$ cat config.mk
export PLATFORM = asap7
export DESIGN_NAME = pin_bus_master
export DESIGN_NICKNAME = d
export VERILOG_FILES = /design/src/rtl/pin_bus_master.sv
export SDC_FILE = /design/constraint.sdc
export NUM_CORES = 1
export LEC_CHECK = 0
export ABC_AREA = 1
export BUFFER_PORTS_ARGS = -buffer_cell BUFx2_ASAP7_75t_R
export CORE_UTILIZATION = 40
export CORNER = TC
export CTS_CLUSTER_DIAMETER = 8
export DETAILED_ROUTE_END_ITERATION = 12
export GPL_ROUTABILITY_DRIVEN = 0
export GPL_TIMING_DRIVEN = 0
export PLACE_DENSITY_LB_ADDON = 0.05
export SETUP_SLACK_MARGIN = 10.0
export SLEW_MARGIN = 20
export SYNTH_ARGS = -nofsm -noshare
export SYNTH_HDL_FRONTEND = slang
export SYNTH_SLANG_ARGS = --single-unit
$ cat constraint.sdc
# times in ps, capacitances in fF
create_clock -name clk -period 260 [get_ports clk]
set_input_delay 13 -clock clk [delete_from_list [all_inputs] [get_ports clk]]
set_output_delay 13 -clock clk [all_outputs]
set_load 1 [all_outputs]
$ cat src/rtl/pin_bus_master.sv
// Pin-level bus master traffic generator: writes an XOR pattern to a block of
// addresses, reads it back, and reports error/mismatch counts plus a cycle counter.
module pin_bus_master #(
   parameter int              ADDR_WIDTH = 16,
   parameter int              DW         = 8,
   parameter int              NUM_XFERS  = 16,
   parameter int              BASE_ADDR  = 0,
   parameter logic [DW-1:0]   SEED       = 8'hA5,
   parameter int              TIMEOUT    = 255
) (
   input  logic                  clk,
   input  logic                  rst,
   input  logic                  start,
   output logic [ADDR_WIDTH-1:0] address,
   output logic [DW-1:0]         wr_data,
   input  logic [DW-1:0]         rd_data,
   output logic                  rw,
   output logic                  req,
   input  logic                  ack,
   input  logic                  err,
   output logic                  busy,
   output logic                  done,
   output logic                  pass,
   output logic [7:0]            err_cnt,
   output logic [7:0]            mismatch_cnt,
   output logic [15:0]           cycle_count
);

   localparam int TW = (TIMEOUT < 1) ? 1 : $clog2(TIMEOUT + 1);
   localparam logic [ADDR_WIDTH-1:0] BASE = ADDR_WIDTH'(BASE_ADDR);

   typedef enum logic [2:0] {
      S_IDLE, S_WR_REQ, S_WR_GAP, S_RD_REQ, S_RD_GAP, S_DONE
   } state_t;

   state_t                  r_state;
   state_t                  w_state_next;
   logic [15:0]             r_index;
   logic [ADDR_WIDTH-1:0]   r_address;
   logic [DW-1:0]           r_wr_data;
   logic                    r_rw;
   logic [TW-1:0]           r_wait;
   logic [7:0]              r_err_cnt;
   logic [7:0]              r_mis_cnt;
   logic [15:0]             r_cycle;

   logic                    w_req;
   logic                    w_start;
   logic                    w_timeout;
   logic                    w_cpl;
   logic                    w_cpl_err;
   logic                    w_mismatch;
   logic                    w_last;
   logic [ADDR_WIDTH-1:0]   w_next_addr;
   logic [DW-1:0]           w_expect;

   assign w_req       = (r_state == S_WR_REQ) || (r_state == S_RD_REQ);
   assign w_start     = start && ((r_state == S_IDLE) || (r_state == S_DONE));
   // The request has been high for TIMEOUT cycles once the wait count reaches TIMEOUT-1.
   assign w_timeout   = w_req && !ack && !err && (r_wait == TW'(TIMEOUT - 1));
   assign w_cpl       = w_req && (ack || err || w_timeout);
   assign w_cpl_err   = w_req && (err || w_timeout);
   assign w_expect    = r_address[DW-1:0] ^ SEED;
   assign w_mismatch  = (r_state == S_RD_REQ) && ack && !err && (rd_data != w_expect);
   assign w_last      = (r_index == 16'(NUM_XFERS - 1));
   assign w_next_addr = r_address + ADDR_WIDTH'(1);

   always_ff @(posedge clk or negedge rst) begin
      if (!rst) begin
         r_state <= S_IDLE;
      end else begin
         r_state <= w_state_next;
      end
   end

   always_comb begin
      w_state_next = r_state;
      case (r_state)
         S_IDLE, S_DONE: if (start) w_state_next = S_WR_REQ;
         S_WR_REQ:       if (w_cpl) w_state_next = S_WR_GAP;
         S_WR_GAP:       w_state_next = w_last ? S_RD_REQ : S_WR_REQ;
         S_RD_REQ:       if (w_cpl) w_state_next = S_RD_GAP;
         S_RD_GAP:       w_state_next = w_last ? S_DONE : S_RD_REQ;
         default:        w_state_next = S_IDLE;
      endcase
   end

   always_ff @(posedge clk or negedge rst) begin
      if (!rst) begin
         r_index   <= '0;
         r_address <= '0;
         r_wr_data <= '0;
         r_rw      <= 1'b0;
         r_wait    <= '0;
         r_err_cnt <= '0;
         r_mis_cnt <= '0;
         r_cycle   <= '0;
      end else begin
         r_cycle <= r_cycle + 16'd1;
         case (r_state)
            S_IDLE, S_DONE: begin
               if (start) begin
                  r_index   <= '0;
                  r_address <= BASE;
                  r_wr_data <= BASE[DW-1:0] ^ SEED;
                  r_rw      <= 1'b1;
                  r_wait    <= '0;
               end
            end
            S_WR_REQ, S_RD_REQ: begin
               r_wait <= w_cpl ? '0 : r_wait + TW'(1);
            end
            S_WR_GAP: begin
               if (w_last) begin
                  r_index   <= '0;
                  r_address <= BASE;
                  r_rw      <= 1'b0;
               end else begin
                  r_index   <= r_index + 16'd1;
                  r_address <= w_next_addr;
                  r_wr_data <= w_next_addr[DW-1:0] ^ SEED;
               end
            end
            S_RD_GAP: begin
               if (!w_last) begin
                  r_index   <= r_index + 16'd1;
                  r_address <= w_next_addr;
               end
            end
            default: ;
         endcase

         // Counters saturate at 8'hFF so a long failing run never reads as clean.
         if (w_start) begin
            r_err_cnt <= '0;
            r_mis_cnt <= '0;
         end else begin
            if (w_cpl_err && (r_err_cnt != 8'hFF)) r_err_cnt <= r_err_cnt + 8'd1;
            if (w_mismatch && (r_mis_cnt != 8'hFF)) r_mis_cnt <= r_mis_cnt + 8'd1;
         end
      end
   end

   assign address      = r_address;
   assign wr_data      = r_wr_data;
   assign rw           = r_rw;
   assign req          = w_req;
   assign busy         = (r_state != S_IDLE) && (r_state != S_DONE);
   assign done         = (r_state == S_DONE);
   assign pass         = done && (r_err_cnt == 8'd0) && (r_mis_cnt == 8'd0);
   assign err_cnt      = r_err_cnt;
   assign mismatch_cnt = r_mis_cnt;
   assign cycle_count  = r_cycle;

endmodule

# ---- Word-level counts from Yosys, hierarchy flattened
# Index checks and enable logic that the tools add are counted.
# W data, S select, Z words.
dict set report totals {
  ff_bits 84
  inputBits 13
  wordCells 97
  out_inout_bits 61
}
dict set report classes {
  bitwise 2
  n_mux 26
  n_reduce_logical 37
  n_eq_ne 17
  n_addsub 6
}
# cell count
set op_table {}
lappend op_table {{$pmux W16 S3} 2}
lappend op_table {{$mux W16} 5}
lappend op_table {{$mux W8} 8}
lappend op_table {{$add A16 B1 Y16 const B} 3}
lappend op_table {{$pmux W8 S2} 2}
lappend op_table {{$add A8 B1 Y8 const B} 3}
lappend op_table {{$eq A16 B4 Y1 const B} 1}
lappend op_table {{$logic_not A8 Y1} 2}
lappend op_table {{$ne A8 B8 Y1 const B} 2}
lappend op_table {{$pmux W3 S5} 1}
lappend op_table {{$logic_and A1 B1 Y1} 14}
lappend op_table {{$mux W3} 4}
lappend op_table {{$ne A2 B2 Y1 const B} 6}
lappend op_table {{$reduce_and A3 Y1} 4}
lappend op_table {{$eq A8 B8 Y1 const B} 1}
lappend op_table {{$ne A8 B8 Y1} 1}
lappend op_table {{$not A4 Y4} 2}
lappend op_table {{$reduce_bool A2 Y1} 4}
lappend op_table {{$eq A3 B2 Y1 const B} 2}
lappend op_table {{$eq A3 B3 Y1 const B} 2}
lappend op_table {{$reduce_bool A3 Y1} 2}
lappend op_table {{$logic_or A1 B1 Y1} 5}
lappend op_table {{$reduce_or A2 Y1} 2}
lappend op_table {{$eq A3 B1 Y1 const B} 1}
lappend op_table {{7 further kinds} 9}

# ---- Longest topological paths before layout
dict set report depth {
  depth_word 10
  depth_mapped 10
  depth_no_buf 9
}

# ---- Least setup slack after synthesis
# Ideal clock, no wire load.
dict set report synth_path {
  path_kind {flip-flop to flip-flop}
  from {register r_index[0]}
  to {register r_index[3]}
  setup_time_ps 28.2
  path_stages_with_launch 10
  required_ps 231.8
  setup_slack_ps -34.9
  path_buffers 1
  arrival_ps 266.8
  period_less_slack_ps 294.9
  cell_sequence {DFFASRHQNx1 > NOR2x2 > NAND2x2 > INVx3 > NAND2x2 > OAI21x1 > NAND2x2 > BUFx3 > OAI21x1 > OAI21x1}
}
dict set report synth_between {
  elab_chain_cells 3
  word_cells_on_any_way 7
  classes_between {add/sub (1); eq/ne (2); mux (3); reduce/logical (1)}
}
# item line_no
set synth_rtl {}
lappend synth_rtl {{start, declared} 38} ;# logic [15:0] r_index;
lappend synth_rtl {{start signal, assigned} 119} ;# r_index <= r_index + 16'd1;
lappend synth_rtl {{start signal, assigned} 126} ;# r_index <= r_index + 16'd1;
lappend synth_rtl {{$add A16 B1 Y16 or $eq A16 B4 Y1 (tied branches)} {119, 126, 65}}
lappend synth_rtl {{$mux W16, or another cell as far along} 125} ;# if (!w_last) begin
lappend synth_rtl {{$pmux W16 S3 or $reduce_and A3 Y1 (tied branches)} n/a}
# Parallel ways exist; a longest one is shown, timed or not. The select of a mux whose other input is x is not followed.
# A chain may end at the register's enable or synchronous reset.

# ---- Final worst setup path
dict set report layout_path {
  from {register r_state[0]}
  to {output port pass}
}
dict set report layout_between {
  elab_chain_cells 3
}
# item line_no
set layout_rtl {}
lappend layout_rtl {{start, declared} 36} ;# state_t r_state;
lappend layout_rtl {{start signal, assigned} 72} ;# r_state <= w_state_next;
lappend layout_rtl {{$eq A3 B3 Y1} 149} ;# assign done = (r_state == S_DONE);
lappend layout_rtl {{$logic_and A1 B1 Y1 (2 in a row)} 150} ;# assign pass = done && (r_err_cnt == 8'd0) && (r_mis_cnt == 8'd0);
lappend layout_rtl {{end, declared} 23} ;# output logic pass,
# No other way between the ends.

==> run summary <==
In the routed layout, each cell is associated on average with a via count of 6.00. The stage delay of the slowest cell on the critical path came out at 81 ps. The wire length of the first global-routing pass came out at 2670 um.

The top cell type by total area after synthesis is DFFASRHQNx1_ASAP7_75t_R. For the pin with the worst max-slew slack, the measured transition is 122 ps. For this design the ratio of total power to cell area is 14,800 nW/um^2.

The worst hold-check slack came out at 10.9 ps. The filler cell count came out at 1,107. The worst hold path belongs to the class in -> reg. The number of buffers added on ports is 73. The clock-pin slew reported for the worst setup and hold paths after clock tree synthesis came out at 29 ps. The family with the most delay on the worst path is flip-flops. The final worst setup slack is -17.6 ps. The clock tree skew after final layout came out at 5.09 ps. The number of failing setup endpoints in the final timing report is 67. The max-slew violation total from the final report was 0. The analysis attributes to cell leakage a power of 0.0985 uW. The average wire length per cell after detail routing is 1.72 um.

The smallest clock period supported by the final layout is computed as 278 ps. The iteration-0 DRC count of the detailed router is 80. The count of buffer and inverter cells on the critical path came out at 2. The number of violations of the max-capacitance limit is 0. The area used by multi-input combinational logic came out at 46.8 sq um. The worst setup path is captured at an output pin. The worst setup path is of the reg -> out kind. The total area inside the core boundary comes to 199 sq um.

The maximum vdd drop came out at 5.24 mV. The pin count of the biggest net entering global routing is 35. The setup slack of the worst register-to-register path is -14 ps. The count of pins on the block boundary is 74.

Detailed placement ended at an HPWL of 1150 um. Cells fill 55.6% of the core in the end. The required time of the worst setup path is 247 ps. The gate count after technology mapping is 577. Walking the worst path, the cells encountered are OR3x1 -> INVx1 -> AND5x1 -> BUFx3.

The TritonCTS clock tree is built. The checks that failed: negative setup slack. Clock tree synthesis inserted a total of 9 buffers.

The overall global routing resource usage is 7.84%. The accumulated negative setup slack came out at -573 ps. The part of the Yosys area used for sequential elements came out at 39.4%. The total power of the final layout came out at 1640 uW. Setup repair after global routing could not meet its margin everywhere. The effective utilization at floorplan is 40.7%. The mean area per synthesized cell came out at 0.140 sq um. Wires add up to 1640 um.

The total number of yosys warnings came out at 1. The worst setup path is launched from a flop. The final hold violation count is 0. The number of iterations in the first detailed-routing pass is 3.

The die covers 263 sq um. The clock sink count came out at 84. The cell sitting at the root of the clock tree is a BUFx4_ASAP7_75t_R. Measured along the x axis, the die boundary spans 16.2 um. In the finished design, the share of the clock period the worst path needs comes to 107%. Counting along the longest clock path gives a buffer depth of 2. The number of nets still failing antenna checks after routing is 0. The post-route DRC violation count is 0. Including well taps, the total number of placed cells is 839.

The number of antenna diodes in the final layout is 0. The number of placement rows is 52. The fraction of final layout cells sized beyond drive strength 1 is 42.5%.

The data arrival time of the worst path is 265 ps. The run finished, with violations left. The count of different cell masters after synthesis is 36. The number of vias after detailed routing came out at 5,739. The H-tree depth came out at 3.

The top cell type's share of synthesized area came out at 39.4%. The floorplan die height is 16.2 um. The post-synthesis register bit count came out at 84. The post-layout net count came out at 860.

The final non-filler cell total came out at 956. On the critical path, the stage with the largest delay is an instance of DFFASRHQNx1_ASAP7_75t_R. The worst pin sits at a relative slew slack of 61.9%. For this run, the top clock speed supported by timing is 3600 MHz.

The flip-flop and latch area is 31.8 sq um. The residual overflow from global routing came out at 0. The clock reaches the later pin of the worst-skew pair after 67 ps.

The highest net fanout along the worst path is 5. The via count of the first global-routing pass came out at 5,596. The post-synthesis instance area is 80.9 sq um.

Relative to the synthesized area, the layout overhead comes to 36.7%. After synthesis, the cell types taking the most area are DFFASRHQNx1_ASAP7_75t_R, OAI21x1_ASAP7_75t_R, XOR2x2_ASAP7_75t_R. In the layout the commonest cells are DFFASRHQNx1_ASAP7_75t_R, TIEHIx1_ASAP7_75t_R, INVx1_ASAP7_75t_R, BUFx2_ASAP7_75t_R, OAI21x1_ASAP7_75t_R.
[Yosys cell counts]
master / count
AND2x2_ASAP7_75t_R: 26
AND2x4_ASAP7_75t_R: 1
AND3x1_ASAP7_75t_R: 14
AND4x1_ASAP7_75t_R: 4
AND5x1_ASAP7_75t_R: 1
AO21x1_ASAP7_75t_R: 11
AOI21x1_ASAP7_75t_R: 18
AOI22x1_ASAP7_75t_R: 3
BUFx12f_ASAP7_75t_R: 1
BUFx2_ASAP7_75t_R: 2
BUFx3_ASAP7_75t_R: 6
BUFx4_ASAP7_75t_R: 1
BUFx4f_ASAP7_75t_R: 1
BUFx6f_ASAP7_75t_R: 2
DFFASRHQNx1_ASAP7_75t_R: 84
INVx1_ASAP7_75t_R: 85
INVx2_ASAP7_75t_R: 5
INVx3_ASAP7_75t_R: 2
INVx4_ASAP7_75t_R: 1
NAND2x1_ASAP7_75t_R: 74
NAND2x2_ASAP7_75t_R: 9
NAND3x1_ASAP7_75t_R: 13
NAND3x2_ASAP7_75t_R: 1
NOR2x1_ASAP7_75t_R: 55
NOR2x2_ASAP7_75t_R: 4
NOR3x1_ASAP7_75t_R: 4
OA21x2_ASAP7_75t_R: 2
OAI21x1_ASAP7_75t_R: 78
OAI22x1_ASAP7_75t_R: 7
OR2x2_ASAP7_75t_R: 1
OR3x1_ASAP7_75t_R: 6
OR4x1_ASAP7_75t_R: 3
TIEHIx1_ASAP7_75t_R: 1
XNOR2x1_ASAP7_75t_R: 1
XNOR2x2_ASAP7_75t_R: 6
XOR2x2_ASAP7_75t_R: 44
[power by group]
group / internal, uW / switching [uW]
Combinational: 508 / 536
Sequential: 309 / 43.5
Clock: 80.1 / 159
[worst register-to-register path, delay by kind of cell (launching register included)]
| kind | cells | stage delay (ps) |
|---|---|---|
| AOI/OAI and AO/OA | 2 | 38 |
| buffers and inverters | 3 | 80 |
| DFF | 1 | 81 |
| and+or+nand+nor | 3 | 55 |
[worst paths after layout]
path	startpoint	end	cells after the start
setup / recovery	r_state[0]	pass	4
hold / removal	err	r_wait[4]	6
setup reg to reg	r_state[0]	r_wait[7]	8
hold reg to reg	wr_data[7]	wr_data[7]	1
max in group asynchronous	rst	cycle_count[1]	7
min in group asynchronous	rst	mismatch_cnt[4]	6
[per-layer routing]
layer / up-vias / wire [um] / share of wire [%] / track usage [%]
M7: - / 0 / 0 / 0
M6: 0 / 0 / 0 / 0
M5: 0 / 57 / 3.5 / 2.59
M4: 62 / 77 / 4.7 / 1.58
M3: 180 / 857 / 52 / 16.6
M2: 3238 / 651 / 40 / 17.4
M1: 2259 / - / - / -
[logic make-up after synthesis]
| family | Yosys count | synth area share (%) |
|---|---|---|
| other | 1 | 0.0541 |
| xor gates and xnor gates | 51 | 10.1 |
| and+or+nand+nor | 216 | 26.3 |
| buffers and inverters | 106 | 7.03 |
| AOI/OAI and AO/OA | 119 | 17.1 |
| DFF | 84 | 39.4 |
[sequential cells by signal, indices dropped and copies added, names as in the netlist]
| signal | cells |
|---|---|
| address | 16 |
| cycle_count | 16 |
| r_index | 16 |
| err_cnt | 8 |
| mismatch_cnt | 8 |
| r_wait | 8 |
| wr_data | 8 |
| r_state | 3 |
| rw | 1 |
[cell type report]
cell class	count	area share [%]
clock inverter	7	0.844
tap	104	2.74
clock buffer	9	0.831
buffer	13	1.78
sequential	84	28.8
multi-input combinational	386	42.4
inverter	93	4.04
tie	84	3.32
timing repair buffer	176	15.3
[through the flow]
step / area, sq um / setup WS, ps
after floorplan: 85.1 / -26.9
after global placement: 93.5 / -55.2
after detailed placement: 94.1 / -58.4
after CTS: 109 / -19.0
after global routing: 111 / -30.3
final: 111 / -17.6
[repair_timing]
item | CTS | global route
gates resized for setup | 95 | 16
setup endpoints to repair | 79 | 79
hold endpoints to repair | 59 | 0
hold buffers | 7 | 0
setup buffers | 78 | 10
pin swaps | 66 | 34
gates cloned | 6 | 0
No activity file was read; power rests on OpenSTA's default activity.
